File: src/rtl/mem_latency_injector_mo.sv
// Multi-outstanding memory latency injector: tags requests with a per-request latency
// (SRAM/DRAM base, LFSR-driven DRAM hit, optional bandwidth term) and returns them in order.
module mem_latency_injector_mo #(
    parameter int          SIZE_WIDTH          = 16,
    parameter int          ID_WIDTH            = 4,
    parameter int          DEPTH               = 8,
    parameter int          LAT_WIDTH           = 16,
    parameter int          LATENCY_SRAM_CYCLES = 2,
    parameter int          LATENCY_DRAM_CYCLES = 30,
    parameter int          BW_SRAM_LOG2        = 6,
    parameter int          BW_DRAM_LOG2        = 4,
    parameter logic [15:0] LFSR_SEED           = 16'hACE1
) (
    input  logic                      clk,
    input  logic                      reset_n,
    input  logic                      req_valid,
    output logic                      req_ready,
    input  logic                      req_is_dram,
    input  logic [SIZE_WIDTH-1:0]     req_size_bytes,
    input  logic [ID_WIDTH-1:0]       req_id,
    output logic                      resp_valid,
    input  logic                      resp_ready,
    output logic [ID_WIDTH-1:0]       resp_id,
    output logic [SIZE_WIDTH-1:0]     resp_size_bytes,
    output logic                      resp_was_hit,
    input  logic [15:0]               cfg_latency_sram,
    input  logic [15:0]               cfg_latency_dram,
    input  logic                      cfg_use_cfg_latencies,
    input  logic [9:0]                cfg_dram_hit_milli_pct,
    input  logic                      cfg_bw_enable,
    output logic [$clog2(DEPTH):0]    occupancy,
    output logic [31:0]               total_reqs,
    output logic [31:0]               total_resp,
    output logic [31:0]               dram_hits,
    output logic [31:0]               stall_cycles,
    output logic                      busy
);
    localparam int PTR_W = $clog2(DEPTH);
    localparam int OCC_W = PTR_W + 1;
    localparam int SUM_W = ((LAT_WIDTH > SIZE_WIDTH) ? LAT_WIDTH : SIZE_WIDTH) + 18;
    localparam logic [SUM_W-1:0] LAT_MAX = SUM_W'({LAT_WIDTH{1'b1}});

    function automatic logic [SUM_W-1:0] ceil_shift(input logic [SIZE_WIDTH-1:0] size, input int sh);
        logic [SUM_W-1:0] round_v;
        round_v = (SUM_W'(1) << sh) - SUM_W'(1);
        return (SUM_W'(size) + round_v) >> sh;
    endfunction

    function automatic logic [15:0] lfsr_step(input logic [15:0] v);
        return {1'b0, v[15:1]} ^ (v[0] ? 16'hB400 : 16'h0000);
    endfunction

    function automatic logic [15:0] at_least_one(input logic [15:0] v);
        return (v == 16'd0) ? 16'd1 : v;
    endfunction

    logic [ID_WIDTH-1:0]   id_q   [DEPTH];
    logic [SIZE_WIDTH-1:0] size_q [DEPTH];
    logic                  hit_q  [DEPTH];
    logic [LAT_WIDTH-1:0]  cnt_q  [DEPTH];

    logic [PTR_W-1:0]      wr_ptr_q, rd_ptr_q;
    logic [OCC_W-1:0]      count_q, count_d;
    logic                  req_ready_q, resp_valid_q, resp_valid_d, resp_hit_q, busy_q;
    logic [ID_WIDTH-1:0]   resp_id_q;
    logic [SIZE_WIDTH-1:0] resp_size_q;
    logic [15:0]           lfsr_q;
    logic [31:0]           total_reqs_q, total_resp_q, dram_hits_q, stall_q;

    logic                  accept_s, pop_s, hit_s, present_s;
    logic [PTR_W-1:0]      present_ptr_s;
    logic [15:0]           sram_lat_s, dram_lat_s;
    logic [25:0]           product_s;
    logic [SUM_W-1:0]      lat_sum_s;
    logic [LAT_WIDTH-1:0]  lat_s;

    assign accept_s = req_valid & req_ready_q;
    assign pop_s    = resp_valid_q & resp_ready;

    // Latency of the request offered this cycle, fixed at acceptance
    always_comb begin
        if (cfg_use_cfg_latencies) begin
            sram_lat_s = at_least_one(cfg_latency_sram);
            dram_lat_s = at_least_one(cfg_latency_dram);
        end else begin
            sram_lat_s = at_least_one(16'(LATENCY_SRAM_CYCLES));
            dram_lat_s = at_least_one(16'(LATENCY_DRAM_CYCLES));
        end
        // product[25:16] < milli is the same test as product < milli<<16
        product_s = {10'd0, lfsr_q} * 26'd1000;
        hit_s     = req_is_dram & (product_s < {cfg_dram_hit_milli_pct, 16'h0000});
        if (!req_is_dram || hit_s) begin
            lat_sum_s = SUM_W'(sram_lat_s);
            if (cfg_bw_enable) begin
                lat_sum_s = lat_sum_s + ceil_shift(req_size_bytes, BW_SRAM_LOG2);
            end else begin
                lat_sum_s = lat_sum_s;
            end
        end else begin
            lat_sum_s = SUM_W'(dram_lat_s);
            if (cfg_bw_enable) begin
                lat_sum_s = lat_sum_s + ceil_shift(req_size_bytes, BW_DRAM_LOG2);
            end else begin
                lat_sum_s = lat_sum_s;
            end
        end
        if (lat_sum_s > LAT_MAX) begin
            lat_s = {LAT_WIDTH{1'b1}};
        end else begin
            lat_s = lat_sum_s[LAT_WIDTH-1:0];
        end
    end

    // Response presentation: an entry is eligible at the edge its counter leaves 1
    always_comb begin
        present_s     = 1'b0;
        present_ptr_s = rd_ptr_q;
        if (pop_s) begin
            present_ptr_s = rd_ptr_q + PTR_W'(1);
            present_s     = (count_q >= OCC_W'(2)) && (cnt_q[present_ptr_s] <= LAT_WIDTH'(1));
        end else if (!resp_valid_q) begin
            present_s     = (count_q != OCC_W'(0)) && (cnt_q[rd_ptr_q] <= LAT_WIDTH'(1));
        end else begin
            present_s     = 1'b0;
        end
        resp_valid_d = (resp_valid_q & ~pop_s) | present_s;
        case ({accept_s, pop_s})
            2'b10:   count_d = count_q + OCC_W'(1);
            2'b01:   count_d = count_q - OCC_W'(1);
            default: count_d = count_q;
        endcase
    end

    // Entry storage, pointers, response registers and telemetry
    always_ff @(posedge clk or negedge reset_n) begin
        if (!reset_n) begin
            for (int i = 0; i < DEPTH; i++) begin
                id_q[i]   <= '0;
                size_q[i] <= '0;
                hit_q[i]  <= 1'b0;
                cnt_q[i]  <= '0;
            end
            wr_ptr_q     <= '0;
            rd_ptr_q     <= '0;
            count_q      <= '0;
            req_ready_q  <= 1'b1;
            resp_valid_q <= 1'b0;
            resp_id_q    <= '0;
            resp_size_q  <= '0;
            resp_hit_q   <= 1'b0;
            busy_q       <= 1'b0;
            lfsr_q       <= LFSR_SEED;
            total_reqs_q <= 32'd0;
            total_resp_q <= 32'd0;
            dram_hits_q  <= 32'd0;
            stall_q      <= 32'd0;
        end else begin
            for (int i = 0; i < DEPTH; i++) begin
                if (accept_s && (wr_ptr_q == PTR_W'(i))) begin
                    cnt_q[i] <= lat_s;
                end else if (cnt_q[i] != '0) begin
                    cnt_q[i] <= cnt_q[i] - LAT_WIDTH'(1);
                end
            end
            if (accept_s) begin
                id_q[wr_ptr_q]   <= req_id;
                size_q[wr_ptr_q] <= req_size_bytes;
                hit_q[wr_ptr_q]  <= hit_s;
                wr_ptr_q         <= wr_ptr_q + PTR_W'(1);
                total_reqs_q     <= total_reqs_q + 32'd1;
                if (hit_s) begin
                    dram_hits_q <= dram_hits_q + 32'd1;
                end
                if (req_is_dram) begin
                    lfsr_q <= lfsr_step(lfsr_q);
                end
            end
            if (pop_s) begin
                rd_ptr_q     <= rd_ptr_q + PTR_W'(1);
                total_resp_q <= total_resp_q + 32'd1;
            end
            if (resp_valid_q && !resp_ready) begin
                stall_q <= stall_q + 32'd1;
            end
            if (present_s) begin
                resp_id_q   <= id_q[present_ptr_s];
                resp_size_q <= size_q[present_ptr_s];
                resp_hit_q  <= hit_q[present_ptr_s];
            end
            count_q      <= count_d;
            req_ready_q  <= (count_d < OCC_W'(DEPTH));
            busy_q       <= (count_d != OCC_W'(0));
            resp_valid_q <= resp_valid_d;
        end
    end

    assign req_ready       = req_ready_q;
    assign resp_valid      = resp_valid_q;
    assign resp_id         = resp_id_q;
    assign resp_size_bytes = resp_size_q;
    assign resp_was_hit    = resp_hit_q;
    assign occupancy       = count_q;
    assign busy            = busy_q;
    assign total_reqs      = total_reqs_q;
    assign total_resp      = total_resp_q;
    assign dram_hits       = dram_hits_q;
    assign stall_cycles    = stall_q;
endmodule

File: config.mk
export PLATFORM = ihp-sg13g2
export DESIGN_NAME = mem_latency_injector_mo
export DESIGN_NICKNAME = d
export VERILOG_FILES = /design/src/rtl/mem_latency_injector_mo.sv
export SDC_FILE = /design/constraint.sdc
export NUM_CORES = 1
export LEC_CHECK = 0
export BUFFER_PORTS_ARGS = -buffer_cell sg13g2_buf_2
export CORE_MARGIN = 24
export CORE_UTILIZATION = 65
export DETAILED_ROUTE_END_ITERATION = 8
export PLACE_DENSITY = 0.92
export SLEW_MARGIN = 15
export SYNTH_ARGS = -nofsm -noshare
export SYNTH_HDL_FRONTEND = slang
export SYNTH_SLANG_ARGS = --single-unit
export TNS_END_PERCENT = 10
File: constraint.sdc
create_clock -name clk -period 5.1 [get_ports clk]
set_input_delay 0.255 -clock clk [delete_from_list [all_inputs] [get_ports clk]]
set_output_delay 0.255 -clock clk [all_outputs]
set_load 0.03 [all_outputs]
==> results of run 1 <==
## critical path, cell delays in order (launching register included)
cell and delay, ns:
dfrbpq_1 0.28, buf_1 0.17, buf_1 0.23, xor2_1 0.26
o21ai_1 0.10, a21oi_1 0.11, nand3b_1 0.19, xor2_1 0.26
xnor2_1 0.31, xnor2_1 0.20, a221oi_1 0.18, buf_1 0.13
nand3_1 0.09, o21ai_1 0.19, xnor2_1 0.10, a221oi_1 0.16
and4_2 0.25, nand3_1 0.09, nand4_1 0.13, buf_1 0.21
buf_4 0.17, buf_1 0.20, nand2b_1 0.12, nand3_1 0.09
buf_2 0.17, o21ai_1 0.12
## power breakdown
group	internal [W]	total, W	switching, W
Clock	0.00233	0.00352	0.00119
Sequential	0.00681	0.00748	0.000677
Combinational	0.00442	0.0110	0.00661
## flip-flops by register name (all words and copies together), names as in the netlist, 16 cells and up
signal	count
cnt_q	128
size_q	128
dram_hits	32
id_q	32
stall_cycles	32
total_reqs	32
total_resp	32
lfsr_q	16
resp_size_bytes	16
## per-stage QoR
stage / cell area (sq um) / util [%]
2_1_floorplan: 54500 / -
3_3_place_gp: 55000 / 67.0
3_5_place_dp: 55000 / 67.0
4_1_cts: 58700 / 71.6
5_1_grt: 58800 / 71.7
6_report: 58800 / 71.7
## cell usage after synthesis, drive strengths merged
library cell and count:
dfrbpq 474, nand2 409, buf 376, o21ai 371
xnor2 235, nor2 181, a21oi 170, mux2 149
nand3 127, inv 99, nor3 95, xor2 92
and2 84, nand2b 81, nor4 60, nor2b 55
a21o 53, a22oi 52, mux4 44, nand4 44
a221oi 42, or2 37, and4 27, nand3b 19
and3 18, or3 15, or4 15
## cell type report
cell class	count	area, sq um	area share (%)
Sequential cell	474	23200	39.5
Multi-Input combinational cell	2475	27100	46.1
Clock buffer	82	3720	6.32
Inverter	99	555	0.944
Timing Repair Buffer	521	4220	7.17
## per-layer routing
layer / vias to the layer above / wire (microns)
Metal1: 12500 / -
Metal2: 12700 / 59400
Metal3: 1619 / 54100
Metal4: 20 / 10900
Metal5: - / 63
## worst paths after layout
kind,start,end,slack (ns),cells past startpoint
setup / recovery,lfsr_q[11]$_DFFE_PN1P_,cnt_q[31]$_DFFE_PN0P_,0.44,25
max in group asynchronous,reset_n,stall_cycles[19]$_DFFE_PN0P_,3.17,7
min in group clk,req_id[1],id_q[17]$_DFFE_PN0P_,0.20,2
hold / removal,reset_n,cnt_q[16]$_DFFE_PN0P_,0.20,1
setup reg to reg,lfsr_q[11]$_DFFE_PN1P_,cnt_q[31]$_DFFE_PN0P_,0.44,25
hold reg to reg,total_resp[31]$_DFFE_PN0P_,total_resp[31]$_DFFE_PN0P_,0.27,1
## repair_timing
item	CTS	global route
setup buffers	0	6
endpoints found under the setup margin	0	71
gates resized for setup	0	10
endpoints found under the hold margin	0	0
## logic make-up after synthesis
group / Yosys count / share of synthesized area (%)
flops: 474 / 42.6
xor+xnor: 327 / 8.71
simple gates: 1267 / 20.5
mux: 193 / 8.04
buf+inv: 475 / 7.74
compound gates: 688 / 12.4
==> metrics.txt, run 1 <==
I/O Buffers=224; Tot GR Track Use=13.8%; Mapped Area=0.0545 sq mm; H-tree depth=4; number of max-cap violations=0; initial antenna violation count=0; first-pass GRT wire length=186 mm; most frequent cells in the layout=dfrbpq_1 (474), nand2_1 (404), o21ai_1 (371); Setup WS post-layout=0.439 ns; Static Leak=1930 nW; share of layout cells above drive strength 1=9.75%; CP Data Required Time=5.27 ns; Slew HR=71.2%; Synth area leader=dfrbpq_1; DRT antenna net count=0; syn nets=3493; vias in the first global route=25.4k; I/O Pins=225; Setup crit start kind=register; Min Hold Slack=0.199 ns; Final min period=4.66 ns; total power=0.0220 W; dpl hpwl=87.4 mm; NumNets Final=3717; CTS tree=done; Std-Cell Rows=75; die height=338 microns; synth warn=1; Tightest Hold Check Type=input pin to asynchronous set/reset pin; Cells after Synth=3424; Initial DRT Pass Iterations=5; number of synthesized register bits=474; clk root buf=buf_16; RSZ-0062 raised after global routing=true; Initial Utilization=66.4%; Seq/Total Area, Yosys=42.6%; ANT cells=0; Distinct cells, synth=42; FILL cells=3271; GR Util Metal3=21.0%; setup TNS=0 ns; drt total wl=124 mm; Vias/cell=7.36; Fin. Hold Viols=0; largest net degree at the start of global routing=17; vias=26.9k; DP Worst Slack=0.342 ns; violations in the final reports=max-fanout violations; Final setup viols=0; Inst Count DP=3563; Final Slew Violations=0; crit path capture type=register; status=finished with violations; average cell area after synthesis=15.9 sq um; fin crit share=91.4%; Metal2 Use GR=34.4%; crit path DAT=4.83 ns; CP Class=register to register; VDD IR max=40.2 mV; Post-Layout Cell Count=3651; actual slew at the worst max-slew pin=0.723 ns; total CTS buffers=77; clk buf depth=3; Well Taps=0; DRC Markers=0; CTS Hold Buffers Added=0; GR Layer Usage Metal4=1.25%; fmax=215 MHz; average wire per cell in the routed design=34.1 microns; Die ar.=0.114 sq mm; clock latency at the later pin of the worst-skew pair=0.33 ns; Yosys top cell area share=42.6%; Setup Skew=0.0233 ns; Clock Sinks=474; Overflow after GRT=0; First DRT Iteration DRCs=2398; Placer Congestion=0.568; Core Area=0.0821 sq mm; ranking of synthesized cells by area=dfrbpq_1 (43%), xnor2_1 (6.3%), o21ai_1 (6.2%); GR peak layer=Metal2; Worst-path clk slew=0.03 ns; crit path max fanout=8; Power Density=375 mW/mm^2; Layout area overhead=7.88%; commonest non-fill, non-tap cell in the layout=dfrbpq_1; die width=338 microns; max-fanout violation count=1
(Power assumes the default switching activity.)
==> run 2, diff against run 1 <==
==> constraint.sdc (replaced) <==
create_clock -name clk -period 5.1 [get_ports clk]
set_input_delay 1.02 -clock clk [delete_from_list [all_inputs] [get_ports clk]]
set_output_delay 1.02 -clock clk [all_outputs]
set_load 0.03 [all_outputs]
==> run 2 against run 1 <==
Effect of this change:
- flip-flop and latch count stayed put
- via count up 1.6%
- global-route usage rose by 0.29 points
- power fell by 0.30%
- sequential share of layout area up 0.052 points
- hold slack better by 0.075 ns
- the run still ends with max-fanout violations unresolved
- critical endpoint is now total_reqs[31]$_DFFE_PN0P_
==> metrics.txt, run 2 (synthesis gave the netlist of run 1 again) <==
status=finished with violations (unchanged); violations in the final reports=max-fanout violations (unchanged); VDD IR max=17.8 mV (was 40.2 mV); RR Startpoint=lfsr_q[11]$_DFFE_PN1P_ (unchanged); CP Class=input pin to register (was register to register); hold depth=1; Tot GR Track Use=14.1% (was 13.8%); crit path DAT=5.00 ns (was 4.83 ns); share of layout cells above drive strength 1=9.52% (was 9.75%); R2R cell count=22 (was 25); fmax=208 MHz (was 215 MHz); Placer Congestion=0.567 (was 0.568); I/O Pins=225 (unchanged); number of max-cap violations=0 (unchanged); PostCTS Resize Cnt=0 (unchanged); First DRT Iteration DRCs=2736 (was 2398); crit path capture type=register (unchanged); Slew HR=53.4% (was 71.2%); fin crit share=94.3% (was 91.4%); hold_sp=total_resp[31]$_DFFE_PN0P_; clk buf depth=3 (unchanged); crit-path cells=buf_2 -> nand2b_1 -> nor2_2 -> and4_1 -> nand3_1 -> nor2_1 -> nand3_1 -> nor2_1 -> nand3_1 -> nor2_1 -> nand3_1 -> nor2_1 -> nand3_1 -> nor2_1 -> nand3_1 -> nor2_1 -> nand3_1 -> nor2_2 -> nand4_1 -> xnor2_1; NumNets Final=3712 (was 3717); Static Leak=1930 nW (about the same); Fin. Hold Viols=0 (unchanged); Slowest cell on crit path=nor2_1 (was xnor2_1); largest registers=cnt_q x128, size_q x128 (unchanged); reg2reg end=cnt_q[45]$_DFFE_PN0P_ (was cnt_q[31]$_DFFE_PN0P_); H-tree depth=4 (unchanged); Final Slew Violations=0 (unchanged); Power Density=374 mW/mm^2 (was 375 mW/mm^2); Overflow after GRT=0 (unchanged); RSZ-0062 raised after global routing=false (was true); first-pass GRT wire length=190 mm (was 186 mm); Placed Instance Area=0.0550 sq mm (about the same); Final min period=4.81 ns (was 4.66 ns); DRC Markers=0 (unchanged); Initial Utilization=66.4% (unchanged); most frequent CP cell=nand3_1 (was buf_1); Util after Layout=71.6% (was 71.7%); Final setup viols=0 (unchanged); Vias/cell=7.49 (was 7.36); Setup crit start kind=input pin (was register); max-fanout violation count=1 (unchanged); CTS tree=done (unchanged); Setup Skew=0.0231 ns (was 0.0233 ns); crit path max fanout=5 (was 8); most frequent cells in the layout=dfrbpq_1 (474), nand2_1 (405), o21ai_1 (371) (was dfrbpq_1 (474), nand2_1 (404), o21ai_1 (371)); Clock Sinks=474 (unchanged); die height=338 microns (unchanged); CP Data Required Time=5.29 ns (was 5.27 ns); Post-CTS Setup Inserts=0 (unchanged); Hold EP=total_resp[31]$_DFFE_PN0P_; setup TNS=0 ns (unchanged); Worst-path clk slew=0.02 ns (was 0.03 ns); commonest non-fill, non-tap cell in the layout=dfrbpq_1 (unchanged); post-route cell area=0.0587 sq mm (was 0.0588 sq mm); vias in the first global route=25.6k (was 25.4k); Well Taps=0 (unchanged); average wire per cell in the routed design=35.0 microns (was 34.1 microns); Std-Cell Rows=75 (unchanged); Tightest Hold Check Type=register to register (was input pin to asynchronous set/reset pin); Initial DRT Pass Iterations=5 (unchanged); Core Area=0.0821 sq mm (unchanged); Die ar.=0.114 sq mm (unchanged); actual slew at the worst max-slew pin=1.17 ns (was 0.723 ns); initial antenna violation count=0 (unchanged); worst reg-to-reg setup slack=0.38 ns (was 0.44 ns); largest net degree at the start of global routing=17 (unchanged); ANT cells=0 (unchanged); clk root buf=buf_16 (unchanged); vias=27.3k (was 26.9k); CP peak stage delay=0.30 ns (was 0.31 ns); I/O Buffers=224 (unchanged); DRT antenna net count=0 (unchanged); drt total wl=127 mm (was 124 mm); die width=338 microns (unchanged); clock latency at the later pin of the worst-skew pair=0.33 ns (about the same); dpl hpwl=88.3 mm (was 87.4 mm); CTS Hold Buffers Added=0 (unchanged); Layout area overhead=7.73% (was 7.88%); total CTS buffers=77 (unchanged)
[run 2: cell types whose count changed in the layout (fill, tap and decap cells not counted)]
cell	before	now
nand2_1	404	405
buf_8	1	0
mux2_1	142	147
mux2_2	7	2
buf_1	291	288
a21oi_2	5	4
buf_4	1	0
nand2_2	5	4
a21oi_1	165	166
[run 2: how the worst max path moves through the flow]
| stage | start | endpoint |
|---|---|---|
| 6_report | req_valid | total_reqs[31]$_DFFE_PN0P_ |
| 5_1_grt | lfsr_q[7]$_DFFE_PN1P_ | cnt_q[89]$_DFFE_PN0P_ |
| 4_1_cts | lfsr_q[7]$_DFFE_PN1P_ | cnt_q[92]$_DFFE_PN0P_ |
| 3_5_place_dp | req_size_bytes[3] | cnt_q[118]$_DFFE_PN0P_ |
| 3_3_place_gp | req_size_bytes[3] | cnt_q[86]$_DFFE_PN0P_ |
| 2_1_floorplan | resp_ready | stall_cycles[31]$_DFFE_PN0P_ |
[run 2: through the flow]
stage / worst slack (ns) / total power (W) / cells / hold WS [ns]
3_3_place_gp: 0.479 / 0.0175 / 3564 / 0.270
5_1_grt: 0.00835 / 0.0230 / 3646 / 0.295
2_1_floorplan: 1.11 / 0.0165 / 3424 / 0.262
4_1_cts: 0.423 / 0.0217 / 3646 / 0.278
3_5_place_dp: 0.312 / 0.0179 / 3564 / 0.270
6_report: 0.290 / 0.0220 / 3646 / 0.274
[run 2: final cells by class]
type / count / area, sq um
fill: 3318 / 23300
clock buffer: 82 / 3720
inverter: 99 / 555
timing repair buffer: 516 / 4160
sequential: 474 / 23200
multi-input combinational: 2475 / 27100
[run 2: report_power, final]
| group | internal, W | total [W] | switching [W] |
|---|---|---|---|
| Clock | 0.00233 | 0.00353 | 0.00119 |
| Sequential | 0.00681 | 0.00750 | 0.000693 |
| Combinational | 0.00424 | 0.0109 | 0.00669 |
[run 2: worst max-delay path, delay by kind of cell]
kind,cells,cell delay [ns]
buffers and inverters,1,0.06
XOR/XNOR,1,0.11
AND/OR/NAND/NOR,18,3.81
[run 2: routing by layer]
metal / part of all wire, % / wire length [microns] / global-route usage [%] / up-vias
Metal1: - / - / - / 12500
Metal2: 48 / 60600 / 34.9 / 13100
Metal3: 43 / 55100 / 21.3 / 1674
Metal4: 9.0 / 11500 / 1.63 / 25
Metal5: 0.21 / 266 / 0.0573 / -
==> run 3, diff against run 2 <==
CAP_MARGIN = 40   (was default)
CELL_PAD_IN_SITES_DETAIL_PLACEMENT = 1   (was default)
CELL_PAD_IN_SITES_GLOBAL_PLACEMENT = 2   (was default)
CORE_UTILIZATION = 44   (was 65)
==> run 3 against run 2 <==
Effect of this change:
- the flow still finishes with violations (max-fanout violations)
- register-to-register slack better by 0.09 ns
- fmax up 4.0%
- setup slack better by 0.18 ns
- cell area up 0.48%
- global-route usage down 4.4 points
- flip-flop and latch count unchanged
==> metrics.txt, run 3 (synthesis gave the netlist of run 1 again) <==
largest net degree at the start of global routing=17 (unchanged); Fin. Hold Viols=0 (unchanged); Placer Congestion=0.558 (was 0.567); Slew HR=62.0% (was 53.4%); ANT cells=0 (unchanged); Initial Utilization=44.6% (was 66.4%); number of max-cap violations=0 (unchanged); Tightest Hold Check Type=register to register (unchanged); Setup Skew=0.0134 ns (was 0.0231 ns); drt total wl=121 mm (was 127 mm); I/O Pins=225 (unchanged); Initial DRT Pass Iterations=5 (unchanged); Setup crit start kind=register (was input pin); violations in the final reports=max-fanout violations (unchanged); share of layout cells above drive strength 1=9.96% (was 9.52%); Final min period=4.63 ns (was 4.81 ns); post-route cell area=0.0590 sq mm (was 0.0587 sq mm); First DRT Iteration DRCs=1152 (was 2736); Vias/cell=6.71 (was 7.49); vias=24.7k (was 27.3k); status=finished with violations (unchanged); total CTS buffers=77 (unchanged); footprint of the multi-input gates=0.0271 sq mm (unchanged); Layout area overhead=8.26% (was 7.73%); max-fanout violation count=1 (unchanged); crit path capture type=register (unchanged); initial antenna violation count=0 (unchanged); die height=400 microns (was 338 microns); CTS Hold Buffers Added=0 (unchanged); clock latency at the later pin of the worst-skew pair=0.34 ns (was 0.33 ns); fmax=216 MHz (was 208 MHz); Well Taps=0 (unchanged); hold depth=1 (unchanged); clk root buf=buf_16 (unchanged); Slowest cell on crit path=nand4_1 (was nor2_1); first-pass GRT wire length=187 mm (was 190 mm); CP Data Required Time=5.28 ns (was 5.29 ns); Tot GR Track Use=9.69% (was 14.1%); dpl hpwl=94.1 mm (was 88.3 mm); CTS tree=done (unchanged); H-tree depth=4 (unchanged); DRT antenna net count=0 (unchanged); clk buf depth=3 (unchanged); Std-Cell Rows=92 (was 75); most frequent cells in the layout=dfrbpq_1 (474), nand2_1 (405), o21ai_1 (371) (unchanged); CP peak stage delay=0.34 ns (was 0.30 ns); Placed Instance Area=0.0552 sq mm (was 0.0550 sq mm); vias in the first global route=26.1k (was 25.6k); Overflow after GRT=0 (unchanged); Reg area=0.0232 sq mm (unchanged); largest registers=cnt_q x128, size_q x128 (unchanged); DRC Markers=0 (unchanged); crit path max fanout=8 (was 5); average wire per cell in the routed design=33.1 microns (was 35.0 microns); fin crit share=90.7% (was 94.3%); most frequent CP cell=buf_1 (was nand3_1); I/O Buffers=224 (unchanged); Final Slew Violations=0 (unchanged); commonest non-fill, non-tap cell in the layout=dfrbpq_1 (unchanged); CP Class=register to register (was input pin to register); NumNets Final=3740 (was 3712); Clock Sinks=474 (unchanged); Final setup viols=0 (unchanged); Die ar.=0.160 sq mm (was 0.114 sq mm); Util after Layout=48.2% (was 71.6%); die width=400 microns (was 338 microns); crit path DAT=4.80 ns (was 5.00 ns); actual slew at the worst max-slew pin=0.953 ns (was 1.17 ns); Worst-path clk slew=0.03 ns (was 0.02 ns); FILL cells=8185 (was 3318); R2R cell count=26 (was 22); Core Area=0.122 sq mm (was 0.0821 sq mm)
## run 3: cell types whose count changed in the layout (fill, tap and decap cells not counted)
cell and delta:
buf_1 +9, buf_2 +13, buf_4 +5, buf_8 +1, inv_1 +1
## run 3: worst paths after layout
path / from / to / slack (ns)
worst max-delay path: lfsr_q[4]$_DFFE_PN0P_ / cnt_q[48]$_DFFE_PN0P_ / 0.47
worst min-delay path: stall_cycles[31]$_DFFE_PN0P_ / stall_cycles[31]$_DFFE_PN0P_ / 0.28
worst max register to register: lfsr_q[4]$_DFFE_PN0P_ / cnt_q[48]$_DFFE_PN0P_ / 0.47
worst min register to register: stall_cycles[31]$_DFFE_PN0P_ / stall_cycles[31]$_DFFE_PN0P_ / 0.28
max in group asynchronous: reset_n / resp_size_bytes[2]$_DFFE_PN0P_ / 2.80
min in group asynchronous: reset_n / stall_cycles[1]$_DFFE_PN0P_ / 0.95
## run 3: critical path: cells and delay by family (launching register included)
kind                      cells  cell delay, ns
buffers and inverters         8            1.22
and+or+nand+nor               9            1.58
AOI/OAI and AO/OA             8            1.16
DFF                           1            0.22
xor gates and xnor gates      1            0.27
## run 3: area by class of cell
class / count / area share [%]
clock inverters: 1 / 0.00922
clock buffers: 82 / 6.30
repair buffers: 544 / 7.52
inverters: 99 / 0.941
multi-input cells: 2475 / 45.9
flip-flops and latches: 474 / 39.3
## run 3: through the flow
stage	cells	hold slack [ns]	TNS, ns	setup slack [ns]
floorplan	3424	0.262	0	1.11
global placement	3580	0.271	0	0.248
detailed placement	3580	0.274	0	0.0795
CTS	3663	0.284	0	0.0330
global route	3675	0.297	-0.103	-0.0178
finish	3675	0.279	0	0.475
## run 3: what timing repair did
item / in CTS / in global routing
gates resized for setup: 0 / 1
setup buffers: 0 / 12
endpoints found under the setup margin: 0 / 99
## run 3: per-layer routing
layer	routed length, microns	vias up	GRT usage, %
Metal5	39	-	0
Metal4	1940	6	0.0157
Metal3	58600	340	16.9
Metal2	60900	11700	22.4
Metal1	-	12600	-
Power of run 3 is not shown: default switching activity piles up to over one toggle a cycle in this logic, so the estimate is an artifact.
